==> config.mk <==
export PLATFORM = asap7
export DESIGN_NAME = mem_dados_param
export DESIGN_NICKNAME = d
export VERILOG_FILES = /design/src/rtl/mem_dados_pkg.sv /design/src/rtl/mem_dados_array.sv /design/src/rtl/mem_dados_param.sv
export SDC_FILE = /design/constraint.sdc
export NUM_CORES = 1
export LEC_CHECK = 0
export BUFFER_PORTS_ARGS = -buffer_cell BUFx2_ASAP7_75t_R
export CAP_MARGIN = 20
export CORE_UTILIZATION = 35
export CORNER = BC
export DETAILED_ROUTE_END_ITERATION = 16
export REMOVE_ABC_BUFFERS = 1
export SETUP_SLACK_MARGIN = 10.0
export SLEW_MARGIN = 20
export SYNTH_ARGS = -nofsm -noshare
export SYNTH_HDL_FRONTEND = slang
export SYNTH_SLANG_ARGS = --single-unit
==> constraint.sdc <==
# times in ps, capacitances in fF
create_clock -name clock -period 420 [get_ports clock]
set_clock_uncertainty 20 [all_clocks]
set_input_delay 105 -clock clock [delete_from_list [all_inputs] [get_ports clock]]
set_output_delay 105 -clock clock [all_outputs]
set_load 10 [all_outputs]
==> src/rtl/mem_dados_pkg.sv <==
// Shared types and defaults for the parametrised data memory.
package mem_dados_pkg;

    typedef enum logic {ST_INIT, ST_RUN} state_t;

    localparam int DEF_DATA_W = 8;
    localparam int DEF_ADDR_W = 8;
    localparam int DEF_DEPTH  = 16;

    // Minimum counter width able to index value entries; never below 1 bit.
    function automatic int clog2(input int value);
        int w;
        w = 1;
        while ((1 << w) < value) w++;
        return w;
    endfunction

endpackage

==> src/rtl/mem_dados_array.sv <==
// Single-port storage array with synchronous write and synchronous read.
module mem_dados_array #(
    parameter int DATA_W = 8,
    parameter int DEPTH  = 16,
    parameter int AW     = 4
) (
    input  logic              clock,
    input  logic              i_we,
    input  logic              i_re,
    input  logic [AW-1:0]     i_addr,
    input  logic [DATA_W-1:0] i_wdata,
    output logic [DATA_W-1:0] o_rdata
);

    logic [DATA_W-1:0] r_mem [DEPTH];
    logic [DATA_W-1:0] r_rdata;

    // NOTE: storage has no reset so it maps onto plain RAM; the owner clears it by sweeping.
    always_ff @(posedge clock) begin
        if (i_we) r_mem[i_addr] <= i_wdata;
        if (i_re) r_rdata <= r_mem[i_addr];
    end

    assign o_rdata = r_rdata;

endmodule

==> src/rtl/mem_dados_param.sv <==
// Data memory with reset-time init sweep, ready/valid reads and an illegal-request flag.
module mem_dados_param
    import mem_dados_pkg::*;
#(
    parameter int                DATA_W  = DEF_DATA_W,
    parameter int                ADDR_W  = DEF_ADDR_W,
    parameter int                DEPTH   = DEF_DEPTH,
    parameter int                OUT_REG = 0,
    parameter logic [DATA_W-1:0] INIT0   = DATA_W'(1),
    parameter logic [DATA_W-1:0] INIT1   = DATA_W'(1)
) (
    input  logic              clock,
    input  logic              reset_n,
    input  logic [ADDR_W-1:0] endereco,
    input  logic              MemRead,
    input  logic              MemWrite,
    input  logic [DATA_W-1:0] dado_in,
    output logic [DATA_W-1:0] dado_out,
    output logic              dado_valid,
    output logic              ready,
    output logic              erro
);

    localparam int              AW      = clog2(DEPTH);
    localparam logic [AW-1:0]   LAST    = AW'(DEPTH - 1);
    localparam logic [ADDR_W:0] DEPTH_X = (ADDR_W + 1)'(DEPTH);

    state_t          r_state;
    logic [AW-1:0]   r_init_cnt;
    logic            r_ready;
    logic            r_rd_s1;
    logic            r_oor_s1;
    logic            r_err_s1;
    logic            r_erro;

    logic              w_in_range;
    logic              w_rd_req;
    logic              w_wr_req;
    logic              w_err_req;
    logic              w_mem_we;
    logic              w_mem_re;
    logic [AW-1:0]     w_mem_addr;
    logic [DATA_W-1:0] w_mem_wdata;
    logic [DATA_W-1:0] w_mem_rdata;
    logic [DATA_W-1:0] w_init_word;
    logic [DATA_W-1:0] w_rd_word;

    // Requests only count once ready is visible; an out-of-range read still returns a (zero) word.
    assign w_in_range = {1'b0, endereco} < DEPTH_X;
    assign w_rd_req   = r_ready & MemRead & ~MemWrite;
    assign w_wr_req   = r_ready & MemWrite & ~MemRead & w_in_range;
    assign w_err_req  = r_ready & (MemRead | MemWrite) & ((MemRead & MemWrite) | ~w_in_range);

    assign w_init_word = (r_init_cnt == '0)     ? INIT0 :
                         (r_init_cnt == AW'(1)) ? INIT1 : '0;

    // NOTE: every output gets a default first so no path through the block infers a latch.
    always_comb begin
        w_mem_we    = w_wr_req;
        w_mem_re    = w_rd_req & w_in_range;
        w_mem_addr  = endereco[AW-1:0];
        w_mem_wdata = dado_in;
        if (r_state == ST_INIT) begin
            w_mem_we    = 1'b1;
            w_mem_re    = 1'b0;
            w_mem_addr  = r_init_cnt;
            w_mem_wdata = w_init_word;
        end
    end

    mem_dados_array #(
        .DATA_W (DATA_W),
        .DEPTH  (DEPTH),
        .AW     (AW)
    ) u_array (
        .clock   (clock),
        .i_we    (w_mem_we),
        .i_re    (w_mem_re),
        .i_addr  (w_mem_addr),
        .i_wdata (w_mem_wdata),
        .o_rdata (w_mem_rdata)
    );

    // NOTE: state registers use non-blocking assignments so every flop samples pre-edge values.
    always_ff @(posedge clock or negedge reset_n) begin
        if (!reset_n) begin
            r_state    <= ST_INIT;
            r_init_cnt <= '0;
            r_ready    <= 1'b0;
        end else begin
            case (r_state)
                ST_INIT: begin
                    r_ready <= 1'b0;
                    if (r_init_cnt == LAST) r_state <= ST_RUN;
                    else                    r_init_cnt <= r_init_cnt + 1'b1;
                end
                ST_RUN:  r_ready <= 1'b1;
                default: r_state <= ST_INIT;
            endcase
        end
    end

    always_ff @(posedge clock or negedge reset_n) begin
        if (!reset_n) begin
            r_rd_s1  <= 1'b0;
            r_oor_s1 <= 1'b0;
            r_err_s1 <= 1'b0;
            r_erro   <= 1'b0;
        end else begin
            r_rd_s1  <= w_rd_req;
            r_oor_s1 <= ~w_in_range;
            r_err_s1 <= w_err_req;
            r_erro   <= r_err_s1;
        end
    end

    assign w_rd_word = r_oor_s1 ? '0 : w_mem_rdata;

    generate
        if (OUT_REG == 0) begin : g_lat1
            always_ff @(posedge clock or negedge reset_n) begin
                if (!reset_n) begin
                    dado_out   <= '0;
                    dado_valid <= 1'b0;
                end else begin
                    dado_valid <= r_rd_s1;
                    if (r_rd_s1) dado_out <= w_rd_word;
                end
            end
        end else begin : g_lat2
            logic              r_rd_s2;
            logic [DATA_W-1:0] r_data_s2;

            always_ff @(posedge clock or negedge reset_n) begin
                if (!reset_n) begin
                    r_rd_s2    <= 1'b0;
                    r_data_s2  <= '0;
                    dado_out   <= '0;
                    dado_valid <= 1'b0;
                end else begin
                    r_rd_s2    <= r_rd_s1;
                    dado_valid <= r_rd_s2;
                    if (r_rd_s1) r_data_s2 <= w_rd_word;
                    if (r_rd_s2) dado_out  <= r_data_s2;
                end
            end
        end
    endgenerate

    assign ready = r_ready;
    assign erro  = r_erro;

endmodule

==> results by group, run 1 <==
Die
  • Die Area: 383.2 sq um
  • CORE AREA: 303.3 sq um
  • Initial core utilization: 35.65%
  • Die height: 19.58 um
  • Die Wd: 19.58 um
  • Core Rows: 64
  • Top Ports: 31

Power and ir drop
  • Power Total: 1.369 mW
  • Pleak: 72.27 nW
  • Worst VDD drop: 0.003394 V
  • Power per cell area: 11990 nW/um^2

Critical path
  • Reg2Reg Depth: 6
  • CP max stage delay: 68 ps
  • Critical R2R Capture: u_array.r_mem[1][1]
  • CP Cell Sequence: BUFx3 > OR3x1 > AND2x2 > OR3x1 > NAND2x1 > OA21x2
  • CP max-delay cell: OR3x1
  • FF-to-FF setup slack: 85 ps
  • Most frequent CP cell: OR3x1
  • CP Class: flop to flop
  • Crit path max fanout: 38
  • Critical Path Source Type: flop
  • RR Startpoint: r_state
  • Critical path required time: 454 ps
  • Crit end category: flop
  • Crit path DAT: 369 ps

Global routing
  • First-pass GRT wire length: 3377 um
  • Total Routing Usage GR: 7.046%
  • Total gr overflow: 0
  • Largest net degree at the start of global routing: 39
  • Vias in the first global route: 5967

STA
  • RSZ-0062 raised after global routing: no
  • Final hold vios: 0
  • Worst slew pin tran: 137.8 ps
  • Minimum clock period: 334.8 ps
  • Final Cycle Share: 79.72%
  • Setup TNS: 0 ps
  • Slew HR: 56.93%
  • Final Max Slew Viols: 0
  • Final setup viols: 0
  • Fmax: 2987 MHz

Clock network
  • Reg clk slew, reported paths: 13 ps
  • Hold Buf Count CTS: 0
  • Setup bufs post-CTS: 0
  • H-tree depth: 4
  • Clk buf depth: 2
  • Clock Sinks: 155
  • Post_cts resized: 0
  • Worst skew pair latency: 63 ps
  • CTS Buf Count: 17
  • CTS tree: done
  • Clk root buf: BUFx4

Detailed routing
  • ANT nets after route: 0
  • First DRT Iteration DRCs: 192
  • Vias: 6976
  • Vias per cell: 7.683
  • Drt pass-1 iters: 4
  • Remaining DRCs: 0
  • Final wirelength: 2222 um
  • Wirelength per Cell: 2.447 um

Run
  • Max cap viols: 0

Outcome
  • Status: completed

Synth
  • Post-synthesis async set-or-reset flop share: 12.26%
  • Top_reg_cell synth: DFFHQNx1
  • Synth Register Bits: 155
  • Distinct cells, synth: 33
  • Post-Synthesis Cells: 767
  • Post-Syn Area per Cell: 0.1410 sq um
  • Register area share after synthesis: 43.34%
  • Mapped cell area: 108.1 sq um
  • Warnings, synthesis: 1

Hold path
  • Hold EP: erro
  • Hold path cells: 1
  • Min-delay worst type: flop to flop
  • HP Start: r_err_s1

Finish
  • Layout cell share with drive strength beyond 1: 35.26%
  • Final #Nets: 787
  • N_diodes: 0
  • Area Overhead vs Synth: 5.556%

Placement
  • # port buffers: 30
  • Detailed placement HPWL: 1390 um
  • GPL Wtd Cong: 0.5541
## worst max path at each step
stage | end | slack [ps] | startpoint
after floorplan | u_array.r_mem[5][0] | -40 | r_state
after global placement | u_array.r_mem[5][2] | 59 | endereco[0]
after detailed placement | u_array.r_mem[5][3] | 58 | endereco[0]
after CTS | u_array.r_mem[5][3] | 91 | r_state
after global routing | u_array.r_mem[5][5] | 76 | r_state
final | u_array.r_mem[1][1] | 85 | r_state
## kinds of logic (layout without fill, tap and decap cells)
logic type      Yosys count  in the layout  synth area share, %
other cells               1             19              0.04045
simple gates            245            245                20.43
buf+inv                  99             94                8.590
flops                   155            155                43.34
fa+ha+maj                 1              1               0.1214
xor+xnor                  1              1               0.1483
compound gates          265            265                27.33
## cells in the mapped netlist, drive strengths merged, types with 13 or more instances
library cell	n	area [sq um]
NAND2	123	10.76
AO21	46	4.024
OA21	115	11.74
OAI22	16	2.333
DFFHQN	136	39.66
INV	24	1.050
BUF	75	8.238
NOR2	28	2.449
AND2	13	1.196
DFFASRHQN	19	7.203
OR3	64	5.599
OA211	56	6.532
## stage by stage
| stage | std cells | hold slack (ps) | area, sq um | utilization [%] | setup slack, ps |
|---|---|---|---|---|---|
| final | 908 | 11.66 | 114.1 | 37.63 | 85.18 |
| after global routing | 908 | 14.02 | 114.1 | 37.63 | 76.25 |
| after CTS | 908 | 12.04 | 114.1 | 37.63 | 90.52 |
| after global placement | 875 | 11.35 | 107.2 | 35.35 | 59.39 |
| after floorplan | 710 | 10.83 | 100.7 | - | -39.81 |
| after detailed placement | 876 | 11.88 | 107.4 | 35.40 | 58.15 |
## worst max-delay path: cells and delay by family, from the launching register on
kind / cells / cell delay, ps
DFF: 1 / 43
buffers and inverters: 1 / 40
and+or+nand+nor: 4 / 186
AOI/OAI and AO/OA: 1 / 18
## metal layers
layer / vias up / track usage [%] / wire [um]
M1: 2641 / - / -
M4: 21 / 1.816 / 160
M6: 0 / 0 / 0
M2: 3992 / 18.58 / 1034
M7: - / 0 / 0
M3: 322 / 12.84 / 1005
M5: 0 / 1.260 / 22
## cell type report
cell class                 count  area [sq um]
clock inverter                 5        0.3353
fill                        1403         189.1
clock buffer                  27         6.444
tap                          128         3.732
timing repair buffer          38         2.945
multi-input combinational    512         51.93
sequential                   155         46.86
inverter                      24         1.050
tie                           19        0.8311
## sequential cells by signal, indices dropped and copies added, names as in the netlist
name             cells
dado_out             8
dado_valid           1
erro                 1
r_err_s1             1
r_init_cnt           4
r_oor_s1             1
r_rd_s1              1
r_state              1
ready                1
u_array.o_rdata      8
u_array.r_mem      128
## power breakdown
part / internal (mW) / switching (mW) / leakage (nW) / total (mW)
sequential: 0.575 / 0.0195 / 24.3 / 0.594
clock: 0.444 / 0.228 / 6.52 / 0.672
combinational: 0.0490 / 0.0538 / 41.4 / 0.103
## cells in the final DEF (no fill, tap or decap), types with 12 or more instances in the layout
master       count
DFFHQNx1       136
NAND2x1        123
OA21x2         115
OR3x1           64
OA211x2         56
AO21x1          46
BUFx2           31
NOR2x1          28
INVx1           25
DFFASRHQNx1     19
TIEHIx1         19
OAI22x1         16
BUFx10          16
AND2x2          12
Note: power is estimated with default switching activity, not from simulation.
==> run 2, diff against run 1 <==
==> constraint.sdc (replaced) <==
# times in ps, capacitances in fF
create_clock -name clock -period 285 [get_ports clock]
set_clock_uncertainty 20 [all_clocks]
set_input_delay 71.25 -clock clock [delete_from_list [all_inputs] [get_ports clock]]
set_output_delay 71.25 -clock clock [all_outputs]
set_load 10 [all_outputs]
==> results by group, run 2 (synthesis results as in run 1) <==
Outcome
  • Status: completed

Finish
  • Final #Nets: 825
  • Commonest non-fill, non-tap cell in the layout: DFFHQNx1
  • Utilization after layout: 38.59%
  • FILL cells: 1436
  • N_diodes: 0
  • Area Overhead vs Synth: 8.240%
  • Most frequent cells in the layout: 136 x DFFHQNx1, 123 x NAND2x1, 115 x OA21x2
  • Register bank with the most flops: u_array.r_mem
  • Layout cell share with drive strength beyond 1: 38.39%
  • Number of flip-flops in the largest register: 128

Power and ir drop
  • Clock group share of total power: 43.7%
  • NetSw: 439.8 uW
  • Reg power frac: 47.7%
  • Logic pwr share: 8.6%
  • Switching part of the total power: 24.00%
  • Cell internal pwr: 1.393 mW
  • Power Total: 1.833 mW
  • Worst VDD drop: 0.004699 V
  • Pleak: 78.10 nW
  • Power per cell area: 15660 nW/um^2

Critical path
  • Critical R2R Capture: u_array.o_rdata[4]
  • Crit path max fanout: 26
  • Critical path required time: 319 ps
  • FF-to-FF setup slack: 24 ps
  • CP Class: flop to flop
  • Critical Path Source Type: flop
  • Reg2Reg Depth: 8
  • RR Startpoint: r_state
  • CP startpoint: r_state
  • Crit end category: flop
  • Crit path DAT: 294 ps

STA
  • Slew HR: 68.14%
  • Final setup viols: 0
  • Final Max Slew Viols: 0
  • Final hold vios: 0
  • RSZ-0062 raised after global routing: no
  • Final Cycle Share: 91.48%
  • Minimum clock period: 260.7 ps
  • Fmax: 3836 MHz
  • Worst slew pin tran: 102.0 ps
  • Final Hold Slack: 3.689 ps

Hold path
  • HP Start: MemRead
  • Hold EP: r_rd_s1
  • Hold path cells: 2
  • Min-delay worst type: input port to flop

Die
  • Top Ports: 31
  • Core Rows: 64
  • Initial core utilization: 35.65%
  • CORE AREA: 303.3 sq um
  • Die height: 19.58 um
  • Die Area: 383.2 sq um
  • Die Wd: 19.58 um

Clock network
  • Clock Sinks: 155
  • CTS tree: done
  • Clk root buf: BUFx4
  • H-tree depth: 4
  • CTS Buf Count: 17
  • Clk buf depth: 2
  • Reg clk slew, reported paths: 12 ps
  • Worst skew pair latency: 66 ps
  • Post_cts resized: 0

Global routing
  • Total Routing Usage GR: 6.987%
  • Total gr overflow: 0
  • Vias in the first global route: 6118
  • Largest net degree at the start of global routing: 27
  • First-pass GRT wire length: 3353 um

Run
  • Max cap viols: 0

Detailed routing
  • Final wirelength: 2217 um
  • First DRT Iteration DRCs: 247
  • Vias per cell: 7.523
  • Drt pass-1 iters: 2
  • Wirelength per Cell: 2.344 um
  • Remaining DRCs: 0
  • Vias: 7117
  • ANT nets after route: 0

Placement
  • GPL Wtd Cong: 0.5559
  • Detailed placement HPWL: 1473 um
  • # port buffers: 30
-- run 2: worst max-delay path: stages, from the launching register on --
cell and delay (ps):
DFFASRHQNx1 47, BUFx6f 23, AND2x2 19, AOI22x1 10, BUFx3 26, OA211x2 30, OA211x2 29, OAI22x1 12
OA31x2 23
-- run 2: worst max path at each step --
stage | slack [ps] | end | depth (start not counted)
global route | 19 | u_array.o_rdata[1] | 8
floorplan | -175 | u_array.r_mem[5][0] | 6
global placement | 9 | u_array.r_mem[6][2] | 8
CTS | 27 | u_array.o_rdata[1] | 8
finish | 24 | u_array.o_rdata[4] | 8
detailed placement | 8 | u_array.r_mem[6][2] | 8
-- run 2: layer usage --
layer / vias to the layer above / wire length, um / track usage [%]
M2: 4057 / 1044 / 18.47
M4: 26 / 163 / 1.988
M6: 0 / 0 / 0
M7: - / 0 / 0
M3: 317 / 983 / 12.41
M1: 2717 / - / -
M5: 0 / 26 / 1.440
-- run 2: final cells by class --
cell class | count | area [sq um] | area share, %
clock buffer | 24 | 4.666 | 3.987
clock inverter | 8 | 0.6561 | 0.5606
inverter | 24 | 1.050 | 0.8970
multi-input combinational | 512 | 51.93 | 44.38
sequential | 155 | 46.86 | 40.04
tap | 128 | 3.732 | 3.189
tie | 19 | 0.8311 | 0.7101
timing repair buffer | 76 | 7.305 | 6.241
-- run 2: per-stage QoR --
| stage | cells | TNS, ps | instance area [sq um] | setup WS (ps) |
|---|---|---|---|---|
| final | 946 | 0 | 117.0 | 24.29 |
| after global routing | 946 | 0 | 117.0 | 18.53 |
| after CTS | 946 | 0 | 117.0 | 26.65 |
| after detailed placement | 913 | 0 | 111.6 | 8.088 |
| after global placement | 913 | 0 | 111.6 | 8.571 |
| after floorplan | 710 | -19362 | 100.7 | -174.8 |
-- run 2: repair_timing --
action                    in CTS  in global routing
setup buffers                  0                  0
hold buffers                   1                  0
hold endpoints to repair      19                  0
-- run 2: power by group through the flow --
stage | combinational [mW] | sequential [mW] | clock (mW)
after global placement | 0.157 | 0.899 | 0
after floorplan | 0.122 | 0.894 | 0
after detailed placement | 0.158 | 0.899 | 0
after CTS | 0.159 | 0.875 | 0.808
final | 0.158 | 0.875 | 0.800
after global routing | 0.165 | 0.876 | 0.832
==> run 3, diff against run 2 <==
==> constraint.sdc (replaced) <==
# times in ps, capacitances in fF
create_clock -name clock -period 240 [get_ports clock]
set_clock_uncertainty 20 [all_clocks]
set_input_delay 60 -clock clock [delete_from_list [all_inputs] [get_ports clock]]
set_output_delay 60 -clock clock [all_outputs]
set_load 10 [all_outputs]
==> results by group, run 3 (synthesis results as in run 1) <==
Outcome
  • Status: finished with violations
  • Failing checks: negative setup slack

STA
  • Final Worst Setup Slack: -6.253 ps
  • Slew HR: 67.48%
  • Final Max Slew Viols: 0
  • Final setup viols: 8
  • Final Cycle Share: 102.6%
  • Worst slew pin tran: 104.1 ps
  • Minimum clock period: 246.3 ps
  • Final Hold Slack: 4.843 ps
  • Final hold vios: 0
  • RSZ-0062 raised after global routing: yes
  • Fmax: 4061 MHz
  • Setup TNS: -33.48 ps

Detailed routing
  • Vias per cell: 7.352
  • ANT nets after route: 0
  • Routed wl M3: 1031 um
  • First DRT Iteration DRCs: 203
  • Routed wl M4: 173 um
  • Vias: 7330
  • Drt pass-1 iters: 4
  • Final wirelength: 2338 um
  • M2 Wirelength: 1097 um
  • Wirelength per Cell: 2.345 um
  • Remaining DRCs: 0

Hold path
  • Hold EP: r_rd_s1
  • HP Start: MemWrite
  • Hold path cells: 4
  • Min-delay worst type: input port to flop

Critical path
  • Critical Path Source Type: flop
  • RR Startpoint: r_state
  • Critical path required time: 274 ps
  • Crit path max fanout: 19
  • FF-to-FF setup slack: -6 ps
  • CP Class: flop to flop
  • Crit path DAT: 280 ps
  • Critical R2R Capture: u_array.o_rdata[0]
  • Crit end category: flop
  • Reg2Reg Depth: 9

Power and ir drop
  • Worst VDD drop: 0.006215 V
  • NetSw: 559.0 uW
  • Switching part of the total power: 24.52%
  • Pleak: 87.71 nW
  • Cell internal pwr: 1.721 mW
  • Power Total: 2.280 mW
  • Reg power frac: 45.6%
  • Clock group share of total power: 45.5%
  • Power per cell area: 18320 nW/um^2
  • Logic pwr share: 8.9%

Global routing
  • First-pass GRT wire length: 3530 um
  • Total gr overflow: 0
  • Vias in the first global route: 6370
  • Total Routing Usage GR: 7.368%
  • Largest net degree at the start of global routing: 24

Clock network
  • CTS Buf Count: 17
  • Worst skew pair latency: 65 ps
  • Reg clk slew, reported paths: 13 ps
  • Clock Sinks: 155
  • CTS tree: done
  • H-tree depth: 4
  • Clk root buf: BUFx4
  • Clk buf depth: 2

Finish
  • Footprint of the multi-input gates: 53.25 sq um
  • FILL cells: 1416
  • Design area: 124.4 sq um
  • Number of flip-flops in the largest register: 128
  • Layout cell share with drive strength beyond 1: 44.42%
  • Register bank with the most flops: u_array.r_mem
  • N_diodes: 0
  • Most frequent cells in the layout: 136 x DFFHQNx1, 115 x OA21x2, 110 x NAND2x1
  • Final Non-Filler Cells: 997
  • Utilization after layout: 41.03%
  • FF/Latch Area: 46.86 sq um
  • Area Overhead vs Synth: 15.09%
  • Final #Nets: 876
  • Commonest non-fill, non-tap cell in the layout: DFFHQNx1

Die
  • CORE AREA: 303.3 sq um
  • Die Wd: 19.58 um
  • Initial core utilization: 35.65%
  • Top Ports: 31
  • Die Area: 383.2 sq um
  • Core Rows: 64
  • Die height: 19.58 um

Placement
  • GPL Wtd Cong: 0.5628
  • Detailed placement HPWL: 1532 um
  • # port buffers: 30
  • Placed instance area: 115.1 sq um
  • Worst slack, placed: -25.01 ps
  • Dpl cells: 946

Run
  • Max cap viols: 0
[run 3: changes by cell type in the layout (fill, tap and decap cells not counted), sizes merged]
cell,delta
CKINVDC,+1
BUF,+48
INV,+1
AND2,+1
[run 3: worst max-delay path, stage by stage, from the launching register on]
cell,delay (ps)
DFFASRHQNx1,42
BUFx6f,18
BUFx12f,16
NOR2x2,7
AOI22x1,13
BUFx6f,20
OA211x2,28
OA211x2,27
OAI22x1,13
OA31x2,22
[run 3: repair_timing]
action	CTS	global route
hold buffers	3	1
endpoints found under the setup margin	137	124
setup buffers	3	7
resized for setup	14	27
endpoints found under the hold margin	20	1
cloned	2	3
pin swaps	7	10
[run 3: worst max path at each step]
stage                  start  depth (start not counted)                   to  slack (ps)
2_1_floorplan        r_state                          6  u_array.r_mem[5][0]        -220
3_3_place_gp         r_state                          7   u_array.o_rdata[2]         -26
3_5_place_dp     endereco[1]                          8   u_array.o_rdata[2]         -25
4_1_cts        r_init_cnt[1]                          7   u_array.o_rdata[6]          -3
5_1_grt              r_state                          9   u_array.o_rdata[6]         -10
6_report             r_state                          9   u_array.o_rdata[0]          -6
[run 3: layout make-up]
class	count	area share [%]
multi-input combinational	513	42.79
sequential	155	37.66
timing repair buffer	126	10.12
clock buffer	22	3.972
tap	128	2.999
inverter	24	0.9256
clock inverter	10	0.8670
tie	19	0.6678
[run 3: layer usage]
layer	share of wire, %	global-route usage (%)	vias up
M1	-	-	2820
M2	47	19.98	4129
M3	44	12.93	353
M4	7.4	1.663	28
M5	1.5	1.610	0
M6	0	0	0
M7	0	0	-
[run 3: power by group through the flow]
| stage | combinational [mW] | sequential (mW) | clock, mW |
|---|---|---|---|
| finish | 0.203 | 1.04 | 1.04 |
| global route | 0.212 | 1.04 | 1.07 |
| CTS | 0.200 | 1.04 | 1.04 |
| detailed placement | 0.196 | 1.07 | 0 |
| global placement | 0.195 | 1.07 | 0 |
| floorplan | 0.145 | 1.06 | 0 |
